## config.mk

```make
export PLATFORM = ihp-sg13g2
export DESIGN_NAME = uart_tx_arbiter_flat
export DESIGN_NICKNAME = d
export VERILOG_FILES = /design/src/rtl/uart_tx_arbiter_if.sv /design/src/rtl/uart_tx_arbiter.sv /design/src/flat_wrapper.sv
export SDC_FILE = /design/constraint.sdc
export NUM_CORES = 1
export LEC_CHECK = 0
export ABC_CLOCK_PERIOD_IN_PS = 2720
export BUFFER_PORTS_ARGS = -buffer_cell sg13g2_buf_2
export CAP_MARGIN = 10
export CORE_ASPECT_RATIO = 1.2
export CORE_MARGIN = 20
export CORE_UTILIZATION = 35
export CTS_CLUSTER_SIZE = 7
export DETAILED_ROUTE_END_ITERATION = 10
export SLEW_MARGIN = 20
export SYNTH_ARGS = -nofsm -noshare
export SYNTH_HDL_FRONTEND = slang
export SYNTH_SLANG_ARGS = --single-unit
```

## constraint.sdc

```tcl
create_clock -name clk -period 2.72 [get_ports clk]
set_clock_uncertainty 0.1 [all_clocks]
set_input_delay 0.136 -clock clk [delete_from_list [all_inputs] [get_ports clk]]
set_output_delay 0.136 -clock clk [all_outputs]
set_load 0.1 [all_outputs]
```

## src/rtl/uart_tx_arbiter_if.sv

```systemverilog
// ---------------------------------------------------------------------------
// uart_tx_arbiter_if
//   Bundles the requester-side byte streams, the UART-side byte stream and
//   the arbiter status outputs of uart_tx_arbiter.
//
//   Requester side (NUM_REQ lanes, lane i at bits [8i+7:8i] of req_data):
//     req_data, req_valid, req_last  -> arbiter
//     req_ready                      <- arbiter
//   UART side:
//     tx_data, tx_valid              <- arbiter
//     tx_ready                       -> arbiter
//   Status:
//     grant_id, busy, abort          <- arbiter
//
//   slave  : view used by the arbiter itself
//   master : view used by whatever drives requesters / sinks the UART stream
// ---------------------------------------------------------------------------
interface uart_tx_arbiter_if #(
  parameter int NUM_REQ = 2
);
  localparam int GW = (NUM_REQ > 1) ? $clog2(NUM_REQ) : 1;

  logic [8*NUM_REQ-1:0] req_data;
  logic [NUM_REQ-1:0]   req_valid;
  logic [NUM_REQ-1:0]   req_last;
  logic [NUM_REQ-1:0]   req_ready;

  logic [7:0]           tx_data;
  logic                 tx_valid;
  logic                 tx_ready;

  logic [GW-1:0]        grant_id;
  logic                 busy;
  logic                 abort;

  modport slave (
    input  req_data, req_valid, req_last, tx_ready,
    output req_ready, tx_data, tx_valid, grant_id, busy, abort
  );

  modport master (
    output req_data, req_valid, req_last, tx_ready,
    input  req_ready, tx_data, tx_valid, grant_id, busy, abort
  );
endinterface

```

## src/rtl/uart_tx_arbiter.sv

```systemverilog
// ---------------------------------------------------------------------------
// uart_tx_arbiter
//   Shares one UART transmitter between NUM_REQ byte-stream requesters.
//   Arbitration is round-robin per packet: the winner keeps the grant until
//   it sends a byte flagged last, or until it has stalled long enough that
//   the lock is forcibly released (abort pulse).
//
//   Ports:
//     clk    - system clock
//     rst_n  - asynchronous reset, active low
//     bus    - uart_tx_arbiter_if.slave
//              req_data/req_valid/req_last/req_ready : requester streams
//              tx_data/tx_valid/tx_ready             : registered UART stream
//              grant_id : current / last granted requester
//              busy     : a packet lock is held
//              abort    : one-cycle pulse on a timeout release
// ---------------------------------------------------------------------------
module uart_tx_arbiter #(
  parameter int NUM_REQ        = 2,
  parameter int TIMEOUT_CYCLES = 1024
) (
  input  logic                clk,
  input  logic                rst_n,
  uart_tx_arbiter_if.slave    bus
);

  localparam int GW = (NUM_REQ > 1) ? $clog2(NUM_REQ) : 1;
  // Counter only ever needs to reach TIMEOUT_CYCLES-1.
  localparam int CW = (TIMEOUT_CYCLES > 1) ? $clog2(TIMEOUT_CYCLES) : 1;

  typedef enum logic {
    IDLE   = 1'b0,
    LOCKED = 1'b1
  } state_e;

  state_e           state_q, state_d;
  logic [GW-1:0]    grant_q, grant_d;
  logic [GW-1:0]    rr_q,    rr_d;
  logic [CW-1:0]    cnt_q,   cnt_d;
  logic [7:0]       tx_data_q,  tx_data_d;
  logic             tx_valid_q, tx_valid_d;
  logic             abort_q,    abort_d;

  logic [NUM_REQ-1:0] req_ready;
  logic [GW-1:0]      win;
  logic               win_found;
  logic               out_free;
  logic               accept;
  logic [7:0]         grant_byte;

  // Round-robin winner: first valid requester after the last one served.
  always_comb begin
    win       = rr_q;
    win_found = 1'b0;
    for (int k = 1; k <= NUM_REQ; k++) begin
      if (!win_found && bus.req_valid[(int'(rr_q) + k) % NUM_REQ]) begin
        win_found = 1'b1;
        win       = GW'((int'(rr_q) + k) % NUM_REQ);
      end
    end
  end

  assign grant_byte = bus.req_data[8*int'(grant_q) +: 8];
  // Output register can take a new byte if empty or draining this cycle.
  assign out_free   = !tx_valid_q || bus.tx_ready;

  always_comb begin
    state_d    = state_q;
    grant_d    = grant_q;
    rr_d       = rr_q;
    cnt_d      = cnt_q;
    tx_data_d  = tx_data_q;
    tx_valid_d = tx_valid_q;
    abort_d    = 1'b0;
    req_ready  = '0;
    accept     = 1'b0;

    case (state_q)
      IDLE: begin
        if (win_found) begin
          grant_d = win;
          state_d = LOCKED;
          cnt_d   = '0;
        end
      end
      LOCKED: begin
        req_ready[grant_q] = out_free;
        accept = bus.req_valid[grant_q] && out_free;
        if (accept) begin
          // An accept always beats the timeout threshold.
          cnt_d = '0;
          if (bus.req_last[grant_q]) begin
            state_d = IDLE;
            rr_d    = grant_q;
          end
        end else if (TIMEOUT_CYCLES > 0) begin
          if (cnt_q == CW'(TIMEOUT_CYCLES - 1)) begin
            abort_d = 1'b1;
            state_d = IDLE;
            rr_d    = grant_q;
          end else if (!bus.req_valid[grant_q]) begin
            // Back-pressured but valid cycles are not a stall.
            cnt_d = cnt_q + CW'(1);
          end
        end
      end
      default: state_d = IDLE;
    endcase

    // Output register: load on accept, otherwise drain when taken.
    if (accept) begin
      tx_data_d  = grant_byte;
      tx_valid_d = 1'b1;
    end else if (bus.tx_ready) begin
      tx_valid_d = 1'b0;
    end
  end

  always_ff @(posedge clk or negedge rst_n) begin
    if (!rst_n) begin
      state_q    <= IDLE;
      grant_q    <= '0;
      rr_q       <= GW'(NUM_REQ - 1);
      cnt_q      <= '0;
      tx_data_q  <= '0;
      tx_valid_q <= 1'b0;
      abort_q    <= 1'b0;
    end else begin
      state_q    <= state_d;
      grant_q    <= grant_d;
      rr_q       <= rr_d;
      cnt_q      <= cnt_d;
      tx_data_q  <= tx_data_d;
      tx_valid_q <= tx_valid_d;
      abort_q    <= abort_d;
    end
  end

  assign bus.req_ready = req_ready;
  assign bus.tx_data   = tx_data_q;
  assign bus.tx_valid  = tx_valid_q;
  assign bus.grant_id  = grant_q;
  assign bus.busy      = (state_q == LOCKED);
  assign bus.abort     = abort_q;

endmodule

```

## src/flat_wrapper.sv

```systemverilog
// flat-port wrapper written by rule: the top's interface ports become plain ports
module uart_tx_arbiter_flat 
#(
  parameter int NUM_REQ        = 2,
  parameter int TIMEOUT_CYCLES = 1024
)
  (clk, rst_n, bus_req_data, bus_req_valid, bus_req_last, bus_tx_ready, bus_req_ready, bus_tx_data, bus_tx_valid, bus_grant_id, bus_busy, bus_abort);
  uart_tx_arbiter_if #(.NUM_REQ(NUM_REQ)) bus_i ();
  input  logic clk;
  input  logic rst_n;
  input wire logic [$bits(bus_i.req_data)-1:0] bus_req_data;
  input wire logic [$bits(bus_i.req_valid)-1:0] bus_req_valid;
  input wire logic [$bits(bus_i.req_last)-1:0] bus_req_last;
  input wire logic [$bits(bus_i.tx_ready)-1:0] bus_tx_ready;
  output wire logic [$bits(bus_i.req_ready)-1:0] bus_req_ready;
  output wire logic [$bits(bus_i.tx_data)-1:0] bus_tx_data;
  output wire logic [$bits(bus_i.tx_valid)-1:0] bus_tx_valid;
  output wire logic [$bits(bus_i.grant_id)-1:0] bus_grant_id;
  output wire logic [$bits(bus_i.busy)-1:0] bus_busy;
  output wire logic [$bits(bus_i.abort)-1:0] bus_abort;
  assign bus_i.req_data = bus_req_data;
  assign bus_i.req_valid = bus_req_valid;
  assign bus_i.req_last = bus_req_last;
  assign bus_i.tx_ready = bus_tx_ready;
  assign bus_req_ready = bus_i.req_ready;
  assign bus_tx_data = bus_i.tx_data;
  assign bus_tx_valid = bus_i.tx_valid;
  assign bus_grant_id = bus_i.grant_id;
  assign bus_busy = bus_i.busy;
  assign bus_abort = bus_i.abort;
  uart_tx_arbiter #(.NUM_REQ(NUM_REQ), .TIMEOUT_CYCLES(TIMEOUT_CYCLES)) u_core (.clk(clk), .rst_n(rst_n), .bus(bus_i));
endmodule
```

# Word level (Yosys, flattened, before mapping)

Cells that the tools add are included.

Flip-flop bits (word level): 23
Word-level logic and storage cells: 71

Add/subtract/negate cells: 3
Magnitude comparators: 4
Equality and inequality tests: 5
Shifts and indexed selects: 1
Mux-type cells: 36
Bitwise logic cells: 4
Reduce and logical (&&, ||, !) cells: 11

Operators with widths:

| operator                                                                     | count |
|---|---|
| 10-bit 2-to-1 mux                                                            | 4 |
| 1-bit 2-to-1 mux                                                             | 28 |
| 10-bit case mux with 2 select lines                                          | 1 |
| 16-bit by 5-bit indexed part select with 8-bit output                        | 1 |
| 10-bit by 1-bit adder with 10-bit output, second input constant              | 1 |
| 10-bit equality test, second input constant                                  | 1 |
| 2-bit by 3-bit less-than comparator with 1-bit output, second input constant | 2 |
| 3-bit inequality test, second input constant                                 | 2 |
| 3-bit AND reduction                                                          | 2 |
| 2-bit nonzero test                                                           | 2 |
| 1-bit logical AND                                                            | 3 |
| 1-bit adder, second input constant                                           | 2 |
| 1-bit bitwise AND, first input constant                                      | 2 |
| 2-bit bitwise AND                                                            | 1 |
| 1-bit zero test                                                              | 2 |
| 1-bit by 2-bit less-than comparator with 1-bit output, second input constant | 1 |
| 2-bit 2-to-1 mux                                                             | 1 |
| 2-bit by 1-bit inequality test with 1-bit output, second input constant      | 1 |
| 2-bit inequality test, second input constant                                 | 1 |
| 1-bit case mux with 2 select lines                                           | 1 |
| 2-bit AND reduction                                                          | 1 |
| 1-bit demux with 1-bit select                                                | 1 |
| 1-bit greater-or-equal comparator, second input constant                     | 1 |
| 1-bit logical OR                                                             | 1 |
| 1-bit NOT                                                                    | 1 |

# Depth between registers and ports, before layout

Gate-level depths: netlist of the first run.

Depth after elaboration: 11
Mapped depth: 7
Depth with buffers taken out: 4

# Worst setup path after synthesis of the first run

No wires, ideal clock.

Kind: register -> output
Start point: register u_core.grant_q (netlist: u_core.bus.grant_id)
End point: output bus_req_ready[1]
Arrival time: 1416 ps
Required time: 2484 ps
Path slack: 1068 ps
Cell stages (with the launch flop): 3
Cell sequence: dfrbpq_1 inv_1 nor2_1

Cells in the longest elaborated chain, start to end: 6
Elaborated cells on any way between the ends: 7
Those cells by class: order compare (2); mux (3); bitwise (1); reduce/logical (1)

RTL lines:

| item                                                                                                                             | RTL line               | text |
|---|---|---|
| start, declared                                                                                                                  | uart_tx_arbiter.sv:37  | `logic [GW-1:0] grant_q, grant_d;` |
| start signal, assigned                                                                                                           | uart_tx_arbiter.sv:130 | `grant_q <= grant_d;` |
| 1-bit by 2-bit less-than comparator with 1-bit output (implied by the code) or 1-bit greater-or-equal comparator (tied branches) | uart_tx_arbiter.sv:87  | `req_ready[grant_q] = out_free;` |
| 1-bit logical AND (implied by the code)                                                                                          | uart_tx_arbiter.sv:87  |  |
| 1-bit 2-to-1 mux (implied by the code)                                                                                           | uart_tx_arbiter.sv:87  |  |
| 1-bit demux with 1-bit select (*)                                                                                                | uart_tx_arbiter.sv:87  |  |
| 2-bit bitwise AND (no line) (*)                                                                                                  | n/a                    |  |
| 2-bit 2-to-1 mux (*)                                                                                                             | uart_tx_arbiter.sv:78  | `case (state_q)` |
| end, declared                                                                                                                    | flat_wrapper.sv:15     | `output wire logic [$bits(bus_i.req_ready)-1:0] bus_req_ready;` |

Every way passes the cells marked *; elsewhere a longest branch is shown, timed or not.

# Final worst setup path of the first run

Start point: register u_core.grant_q (netlist: u_core.bus.grant_id)
End point: register u_core.cnt_q[3]

Cells in the longest elaborated chain, start to end: 5
Elaborated cells on any way between the ends: 8
Those cells by class: eq/ne (2); mux (4); reduce/logical (2)

RTL lines:

| item                                                                                 | RTL line                                      | text |
|---|---|---|
| 1-bit 2-to-1 mux (implied by the code) (*) (2 in a row)                              | uart_tx_arbiter.sv:88, uart_tx_arbiter.sv:101 |  |
| 1-bit logical AND                                                                    | uart_tx_arbiter.sv:88                         | `accept = bus.req_valid[grant_q] && out_free;` |
| 3-bit inequality test (no line) or 10-bit 2-to-1 mux (tied branches)                 | n/a                                           |  |
| 3-bit AND reduction (no line) or 10-bit case mux with 2 select lines (tied branches) | n/a                                           |  |
| end signal, assigned                                                                 | uart_tx_arbiter.sv:132                        | `cnt_q <= cnt_d;` |
| end, declared                                                                        | uart_tx_arbiter.sv:39                         | `logic [CW-1:0] cnt_q, cnt_d;` |

Every way passes the cells marked *; elsewhere a longest branch is shown, timed or not. The select of a mux whose other input is x is not followed.
A chain may end at the register's enable or synchronous reset.

==> results by group, run 1 <==
Outcome
  – Result of the run: completed

Place
  – Final Wtd Congestion: 0.590
  – Port bufs: 36
  – Area after DPL: ~0.0026 mm2
  – HPWL after detailed placement: between 3 and 4 mm

Global routing
  – Initial antenna violation count: 0
  – Total GRT Usage: 0.0487
  – Largest net degree at the start of global routing: 9
  – First-pass GRT wire length: 7.71 mm
  – Grt ovf: 0
  – Vias in the first global route: about 1200

Timing
  – Slew Limit Fails: 0
  – Final min period: 1.34 ns
  – Max-fanout violation count: 0
  – Setup TNS: 0 ns
  – Max transition margin: 0.853
  – Hold WS: 0.0631 ns
  – Slew @ Worst Pin: 0.368 ns
  – Hold Vio Cnt, Final: 0
  – Final setup violation count: 0
  – Final period util: 0.491
  – Fmax: 0.749 GHz
  – RSZ-0062 raised after global routing: false

Worst setup path
  – CP max stage cell: dfrbpq_1
  – Slowest stage delay, CP: between 0.2 and 0.3 ns
  – Crit path capture type: flop
  – CP dominant cell by count: buf_1
  – Worst setup path class: reg -> reg
  – Crit path DAT: 1.30 ns
  – Crit start category: flop
  – Worst EP required: 2.68 ns
  – CP cell instances: mux2_1, buf_1, nor2_2, buf_1, nand3b_1, a22oi_1
  – Worst Path Max Fanout: 7

Floorplan
  – Core box area: between 0.006 and 0.007 mm2
  – DIE WIDTH: 113 um
  – TAP cells: 0
  – I/O pin total: 37
  – Row cnt: 22
  – Initial Utilization: 0.373
  – Die height: 128 um
  – Die footprint: 0.0145 mm2

Power
  – Pwr dens: 541 mW/mm2
  – Peak supply drop: 3.21 mV
  – P_leak: 222 nW

Synth
  – Post-synthesis sequential element count: 23
  – Synth warn: 1
  – Mean Syn Cell Area: 15.8 um2
  – Yosys top cell area share: 0.498
  – Distinct cell type count after synthesis: 27
  – Post-synth top flop: dfrbpq_1
  – Syn_nets: 166
  – Largest area contributor in the netlist: dfrbpq_1
  – Sequential fraction of the synthesis area: 0.498
  – Synth top area cells: dfrbpq_1 (50%), a21oi_1 (6.8%), o21ai_1 (6.8%)
  – Synth Cell Area: 0.00226 mm2
  – Gate Count Post-Synth: 143

Routing
  – DR top layer: Metal4
  – DRT Pass-1 Iters: 4
  – Routed Antenna Nets: 0
  – WL Metal4: approximately 130 um
  – WL per Instance: 24.8 um
  – WL Metal2: 2.34 mm
  – Via-per-instance ratio: approximately 6.1
  – Initial DRC count: 79
  – Detailed-route via count: between 1000 and 1500
  – DRC: 0
  – Metal3 wire length: about 2.3 mm
  – Post-Route WL: between 4 and 5 mm

CTS
  – Post-CTS Setup Bufs: 0
  – Hold buffer count at CTS: 0
  – CTS sink count: 23
  – H-tree Lvls: 2
  – Root buf cell: buf_4
  – CTS tree: done
  – TritonCTS Buffers: 5
  – CTS clk-pin slew, worst paths: 0.05 ns
  – Clock Tree Buf Depth: 2
  – Clock latency on the worst-skew pair: 0.19 ns
  – Post_cts resized: 0

Layout
  – Layout Area Growth over Synthesis: 19.6%
  – Cell area after layout: about 0.0027 mm2
  – Ant diodes: 0
  – Fill cells: 371
  – Fraction of layout cells with a size suffix above 1: 0.241
  – Final nets: 215

Min path
  – Worst Hold Class: in -> reg

Run
  – Maxcap violations: 0
[cells in the mapped netlist, types with 3 or more instances]
cell      count
mux2_1        3
nand2_1      13
dfrbpq_1     23
or4_1         3
nand3_1       4
a22oi_1       6
and2_1        9
a21oi_1      17
o21ai_1      17
nand4_1       5
buf_2         3
nor2_1        9
inv_1        11
[area by class of cell]
cell class              count  area [um2]  area share
flip-flops and latches     23        1130       0.416
multi-input cells         105        1040       0.385
clock inverters             1        5.44     0.00201
clock buffers               5        72.6      0.0268
repair buffers             46         399       0.147
inverters                  11        59.9      0.0221
[worst paths after layout]
check / startpoint / endpoint / slack, ns / cells past startpoint
worst max register to register: u_core.bus.grant_id / u_core.cnt_q[3] / 1.38 / 6
worst max-delay path: u_core.bus.grant_id / u_core.cnt_q[3] / 1.38 / 6
worst min-delay path: bus_req_valid[1] / u_core.bus.grant_id / 0.06 / 3
min in group asynchronous: rst_n / u_core.bus.busy / 0.07 / 1
max in group asynchronous: rst_n / u_core.cnt_q[0] / 2.16 / 2
worst min register to register: u_core.bus.tx_data[3] / u_core.bus.tx_data[3] / 0.19 / 2
[cell families after synthesis]
family                 Yosys count  share of synthesized area
AOI/OAI and AO/OA               42                      0.176
buffers and inverters           15                     0.0417
DFF                             23                      0.498
muxes                            4                     0.0329
and+or+nand+nor                 59                      0.252
[state kept, by name, indices dropped and copies added, names as in the netlist]
name                 cells
u_core.bus.abort         1
u_core.bus.busy          1
u_core.bus.grant_id      1
u_core.bus.tx_data       8
u_core.bus.tx_valid      1
u_core.cnt_q            10
u_core.rr_q              1
[layer usage]
metal,GRT usage,vias to the layer above
Metal5,0,-
Metal4,0.00302,0
Metal3,0.0821,19
Metal2,0.114,519
Metal1,-,625
[worst max-delay path: cells and delay by family, from the launching register on]
family / cells / cell delay [ns]
muxes: 1 / 0.22
buffers and inverters: 2 / 0.30
AOI/OAI and AO/OA: 1 / 0.09
DFF: 1 / 0.25
and+or+nand+nor: 2 / 0.24
[power breakdown]
group / total [mW] / switching (mW) / internal [mW]
Clock: 0.143 / 0.0738 / 0.0689
Sequential: 0.670 / 0.0610 / 0.609
Combinational: 0.652 / 0.493 / 0.159
Total: 1.46 / 0.628 / 0.836
[per-stage QoR]
stage	total power, mW	cells	utilization	setup slack, ns
5_1_grt	1.54	191	0.446	1.28
3_3_place_gp	1.32	185	0.433	1.44
2_1_floorplan	1.18	143	-	1.07
6_report	1.46	191	0.446	1.38
4_1_cts	1.47	191	0.446	1.39
3_5_place_dp	1.33	185	0.433	1.40
[cell usage in the layout (no fill, tap or decap), drive strengths merged]
cell / count
dfrbpq: 23
and4: 2
o21ai: 17
nor2b: 1
nand4: 5
a21oi: 17
mux2: 4
nand3b: 2
or3: 1
nor4: 3
nor3: 3
nand2b: 2
nor2: 10
or4: 3
or2: 1
nand2: 13
and2: 9
nand3: 4
a21o: 2
inv: 12
a22oi: 6
buf: 51
No activity file was read; power rests on OpenSTA's default activity.
==> inputs of run 2 (changes only) <==
- ABC_CLOCK_PERIOD_IN_PS: 2720 -> 1300
- clock period: 2.72 -> 1.3 ns (I/O delays scaled with it)
==> run 2 against run 1 <==
Against the previous run: clock-buffer cell count up 2; flip-flop and latch count is the same; critical path depth is the same; worst hold slack got worse by 0.052 ns; final cell count rose by 10%; setup slack lost 1.4 ns; utilization rose by 4.5 points; clock power up 130%; via count up 8.3%; non-clock buffer count is 18 higher; die area did not move; routed wire length increased by 7.8%; largest cell class unchanged.
==> results by group, run 2 (synthesized netlist as in run 1, its figures left out) <==
CTS
  – CTS tree: done
  – CTS sink count: 23 (unchanged)
  – Root buf cell: buf_4
  – H-tree Lvls: 2 (unchanged)
  – Post-CTS Setup Bufs: 0 (unchanged)
  – Clock latency on the worst-skew pair: 0.19 ns (about the same)
  – CTS clk-pin slew, worst paths: 0.04 ns (about the same)
  – TritonCTS Buffers: 5 (unchanged)
  – Clock Tree Buf Depth: 2 (unchanged)

Worst setup path
  – CP cell instances: dlygate4sd3_1, buf_2, mux2_2, a21o_1, o21ai_1, mux2_1
  – CP max stage cell: dlygate4sd3_1
  – Worst EP required: 1.28 ns (-1.40 ns)
  – Worst setup path class: in -> reg
  – Slowest stage delay, CP: 0.36 ns (+0.11 ns)
  – Crit path max-delay family: buffers and inverters
  – Crit path capture type: flop
  – Crit path DAT: 1.24 ns (-0.06 ns)
  – Crit start category: input port
  – Worst Path Max Fanout: 7 (unchanged)
  – Buffers & Inverters on Critical Path: 2 (unchanged)

Global routing
  – Total GRT Usage: 0.0512 (+0.00247)
  – First-pass GRT wire length: 8.02 mm (+4.0%)
  – Vias in the first global route: 1248 (+0.97%)
  – Grt ovf: 0 (unchanged)
  – Initial antenna violation count: 0 (unchanged)
  – Largest net degree at the start of global routing: 9 (unchanged)

Layout
  – Cell area after layout: 0.00298 mm2 (+10%)
  – Fill cells: 358 (-3.5%)
  – Largest reg by FF count: u_core.cnt_q
  – Layout Area Growth over Synthesis: 31.7%
  – Max reg flops: 10 (unchanged)
  – Most frequent cells in the layout: buf_2 (37), dfrbpq_1 (19), buf_1 (18)
  – Final nets: 233 (+8.4%)
  – Layout Utilization: 0.491 (+0.0452)
  – Commonest non-fill, non-tap cell in the layout: buf_2
  – Fraction of layout cells with a size suffix above 1: 0.270 (+0.0293)
  – Finished Layout Cells: 211 (+10%)
  – Ant diodes: 0 (unchanged)

Routing
  – Post-Route WL: 5.10 mm (+7.8%)
  – Initial DRC count: 70 (-11%)
  – DRC: 0 (unchanged)
  – Via-per-instance ratio: 5.97 (-1.9%)
  – DRT Pass-1 Iters: 7 (+3)
  – Routed Antenna Nets: 0 (unchanged)
  – Detailed-route via count: 1260 (+8.3%)
  – WL per Instance: 24.2 um (-2.4%)

Timing
  – Final min period: between 1 and 1.5 ns
  – Slew Limit Fails: 0 (unchanged)
  – Max-fanout violation count: 0 (unchanged)
  – Final period util: 0.973
  – Setup TNS: 0 ns (unchanged)
  – Slew @ Worst Pin: 0.334 ns (-0.0337 ns)
  – Fin worst setup slack: 0.0345 ns (-1.35 ns)
  – Max transition margin: 0.867 (+0.0135)
  – RSZ-0062 raised after global routing: false
  – Final setup violation count: 0 (unchanged)
  – Fmax: 0.790 GHz
  – Hold Vio Cnt, Final: 0 (unchanged)
  – Hold WS: 0.0115 ns (-0.0516 ns)

Floorplan
  – Initial Utilization: 0.373 (unchanged)
  – TAP cells: 0 (unchanged)
  – DIE WIDTH: 113 um (unchanged)
  – Die height: 128 um (unchanged)
  – I/O pin total: 37 (unchanged)
  – Row cnt: 22 (unchanged)
  – Die footprint: 0.0145 mm2 (unchanged)
  – Core box area: 0.00607 mm2 (unchanged)

Place
  – Final Wtd Congestion: 0.582 (-1.4%)
  – Area after DPL: 0.00271 mm2 (+3.0%)
  – Place WS: 0.0810 ns (-1.31 ns)
  – Placed Cells: 193 (+4.3%)
  – HPWL after detailed placement: 3.95 mm (+3.1%)
  – Port bufs: 36 (unchanged)

Min path
  – Worst Hold Class: in -> reg

Power
  – Final Power: 3.18 mW (+120%)
  – Pwr dens: 1070 mW/mm2 (+97%)
  – Peak supply drop: 6.37 mV (+99%)
  – P_leak: 209 nW (-5.8%)

Run
  – Maxcap violations: 0 (unchanged)

Outcome
  – Result of the run: completed
==> run 2: changes by cell type in the layout (fill, tap and decap cells not counted), sizes merged <==
cell / before / now
dlygate4sd3: 0 / 10
buf: 51 / 61
==> run 2: area by class of cell <==
class	count	area, um2	share of cell area
clock buffer	7	87.1	0.0292
clock inverter	1	5.44	0.00183
inverter	11	61.7	0.0207
multi-input combinational	105	1060	0.357
sequential	23	1130	0.380
timing repair buffer	64	630	0.211
==> run 2: report_power, final <==
group / internal [mW] / switching, mW
sequential: 1.28 / 0.101
combinational: 0.381 / 1.09
clock: 0.161 / 0.161
total: 1.82 / 1.36
==> run 2: timing repair <==
action	4_1_cts	5_1_grt
hold buffers	10	0
setup endpoints to repair	0	10
resized for setup	0	5
hold endpoints to repair	10	0
==> run 2: worst reg2reg max path, delay by kind of cell, from the launching register on <==
family	cells	stage delay, ns
AND/OR/NAND/NOR	2	0.40
flip-flops	1	0.24
AO/OA/AOI/OAI	1	0.17
multiplexers	1	0.20
==> run 2: path summary, 6_finish.rpt <==
check,start,to,slack (ns),cells after the start
setup / recovery,bus_req_valid[1],u_core.rr_q,0.03,6
hold / removal,bus_req_data[1],u_core.bus.tx_data[1],0.01,3
setup reg to reg,u_core.cnt_q[3],u_core.rr_q,0.07,4
hold reg to reg,u_core.bus.tx_data[0],u_core.bus.tx_data[0],0.19,2
max in group asynchronous,rst_n,u_core.cnt_q[3],0.47,3
min in group asynchronous,rst_n,u_core.bus.tx_valid,0.33,2
==> run 2: layer usage <==
layer	vias to the layer above	GRT usage	wire (um)
Metal5	-	0	5
Metal4	2	0	82
Metal3	22	0.0796	2340
Metal2	571	0.132	2670
Metal1	665	-	-
==> inputs of run 3 (changes only) <==
- CORE_ASPECT_RATIO: 1.2 -> 0.6
==> run 3 against run 2 <==
Against the previous run: fmax rose by 1.0%; global-route usage fell by 0.30 points; sequential power barely moved; non-clock buffer count fell by 2; clock power barely moved.
==> results by group, run 3 (synthesized netlist as in run 1, its figures left out) <==
CTS
  – CTS tree: done
  – CTS clk-pin slew, worst paths: 0.05 ns (about the same)
  – Clock latency on the worst-skew pair: 0.19 ns (about the same)
  – CTS sink count: 23 (unchanged)
  – TritonCTS Buffers: 5 (unchanged)
  – Root buf cell: buf_4
  – Clock Tree Buf Depth: 2 (unchanged)
  – H-tree Lvls: 2 (unchanged)

Routing
  – Via-per-instance ratio: 5.86 (-1.8%)
  – Initial DRC count: 77 (+10%)
  – Detailed-route via count: 1225 (-2.8%)
  – Routed Antenna Nets: 0 (unchanged)
  – Post-Route WL: 5.05 mm (-1.0%)
  – WL per Instance: 24.1 um (about the same)
  – DRC: 0 (unchanged)
  – DRT Pass-1 Iters: 4 (-3)

Layout
  – Largest reg by FF count: u_core.cnt_q
  – Final nets: 231 (-0.86%)
  – Layout Area Growth over Synthesis: 29.9%
  – Layout Utilization: 0.500 (+0.00898)
  – Fraction of layout cells with a size suffix above 1: 0.263 (-0.00698)
  – Most frequent cells in the layout: buf_2 (38), dfrbpq_1 (20), o21ai_1 (17), a21oi_1 (17), buf_1 (16)
  – Finished Layout Cells: 209 (-0.95%)
  – Ant diodes: 0 (unchanged)
  – Commonest non-fill, non-tap cell in the layout: buf_2
  – Max reg flops: 10 (unchanged)

Worst setup path
  – CP cell instances: nand4_1, buf_1, nor4_2, nor3_2, o21ai_1
  – Crit start category: flop
  – Worst EP required: 1.26 ns (-0.02 ns)
  – Slowest stage delay, CP: 0.24 ns (-0.12 ns)
  – CP max stage cell: dfrbpq_1
  – Worst Path Max Fanout: 6 (-1)
  – Crit path max-delay family: simple AND/OR/NAND/NOR gates
  – Crit path capture type: flop
  – Worst setup path class: reg -> reg
  – Crit path DAT: 1.21 ns (-0.03 ns)
  – Buffers & Inverters on Critical Path: 1 (-1)

Timing
  – Fmax: 0.798 GHz (+1.0%)
  – RSZ-0062 raised after global routing: false
  – Slew Limit Fails: 0 (unchanged)
  – Max transition margin: 0.856 (-0.0105)
  – Slew @ Worst Pin: 0.360 ns (+0.0263 ns)
  – Final setup violation count: 0 (unchanged)
  – Hold Vio Cnt, Final: 0 (unchanged)
  – Max-fanout violation count: 0 (unchanged)
  – Setup TNS: 0 ns (unchanged)
  – Final min period: 1.25 ns (-0.0131 ns)
  – Final period util: 0.963 (-0.0101)

Global routing
  – Metal2 GRT Util: 0.116 (-0.0160)
  – First-pass GRT wire length: 7.89 mm (-1.6%)
  – Initial antenna violation count: 0 (unchanged)
  – Largest net degree at the start of global routing: 9 (unchanged)
  – Total GRT Usage: 0.0482 (-0.00300)
  – Grt ovf: 0 (unchanged)
  – Vias in the first global route: 1280 (+2.6%)
  – Metal3 usage: 0.0804 (+0.000801)
  – Metal4 GRT Util: 0 (unchanged)
  – Most Used Layer, Global Route: Metal2

Outcome
  – Result of the run: completed

Floorplan
  – I/O pin total: 37 (unchanged)
  – Row cnt: 15 (-32%)
  – Initial Utilization: 0.385 (+0.0120)
  – TAP cells: 0 (unchanged)
  – Die height: 102 um (-20%)
  – Core box area: 0.00588 mm2 (-3.1%)
  – DIE WIDTH: 144 um (+27%)
  – Die footprint: 0.0147 mm2 (+1.3%)

Run
  – Maxcap violations: 0 (unchanged)

Place
  – Placed Cells: 191 (-1.0%)
  – Port bufs: 36 (unchanged)
  – HPWL after detailed placement: 4.02 mm (+1.9%)
  – Final Wtd Congestion: 0.492 (-16%)

Power
  – P_leak: 202 nW (-3.6%)
  – Pwr dens: 1080 mW/mm2 (+1.5%)
  – Peak supply drop: 14.3 mV (+120%)

Min path
  – Worst Hold Class: in -> reg
run 3: layer usage:
metal   vias to the layer above  part of all wire  wire length, um
Metal1                      657                 -                -
Metal2                      545              0.55             2760
Metal3                       23              0.44             2230
Metal4                        0             0.012               62
Metal5                        -                 0                0
run 3: layout make-up:
class	count	area, um2
fillers	338	2940
multi-input cells	105	1050
repair buffers	62	606
clock inverters	1	5.44
inverters	11	59.9
clock buffers	7	87.1
flip-flops and latches	23	1130
run 3: timing repair:
| item | 4_1_cts | 5_1_grt |
|---|---|---|
| hold endpoints to repair | 8 | 0 |
| endpoints found under the setup margin | 1 | 8 |
| pin swaps | 0 | 4 |
| hold buffers | 8 | 0 |
| resized for setup | 2 | 1 |
| setup buffers | 0 | 2 |
run 3: path summary, 6_finish.rpt:
check / from / endpoint / slack (ns) / cells after the start
worst max-delay path: u_core.cnt_q[6] / u_core.cnt_q[2] / 0.05 / 5
worst min-delay path: bus_req_valid[0] / u_core.bus.grant_id / 0.01 / 4
worst max register to register: u_core.cnt_q[6] / u_core.cnt_q[2] / 0.05 / 5
worst min register to register: u_core.bus.tx_data[1] / u_core.bus.tx_data[1] / 0.18 / 2
max in group asynchronous: rst_n / u_core.bus.tx_data[3] / 0.76 / 2
min in group asynchronous: rst_n / u_core.cnt_q[8] / 0.03 / 1
run 3: metrics by stage:
step | area (um2) | power [mW] | worst slack (ns) | hold WS [ns]
6_report | 2940 | 3.18 | 0.0476 | 0.0102
4_1_cts | 2920 | 3.18 | 0.0371 | 0.000499
3_5_place_dp | 2690 | 2.84 | 0.0453 | 0.175
3_3_place_gp | 2690 | 2.81 | 0.102 | 0.171
2_1_floorplan | 2290 | 2.50 | 0.00572 | 0.0620
5_1_grt | 2940 | 3.33 | 0.00798 | 0.00933
run 3: power breakdown:
| group | internal [mW] | switching, mW |
|---|---|---|
| Combinational | 0.390 | 1.09 |
| Sequential | 1.28 | 0.105 |
| Clock | 0.161 | 0.158 |
run 3: worst min-delay path: stages:
cell	delay, ns
buf_2	0.07
nand2_1	0.05
a21oi_1	0.05
nor2_1	0.04
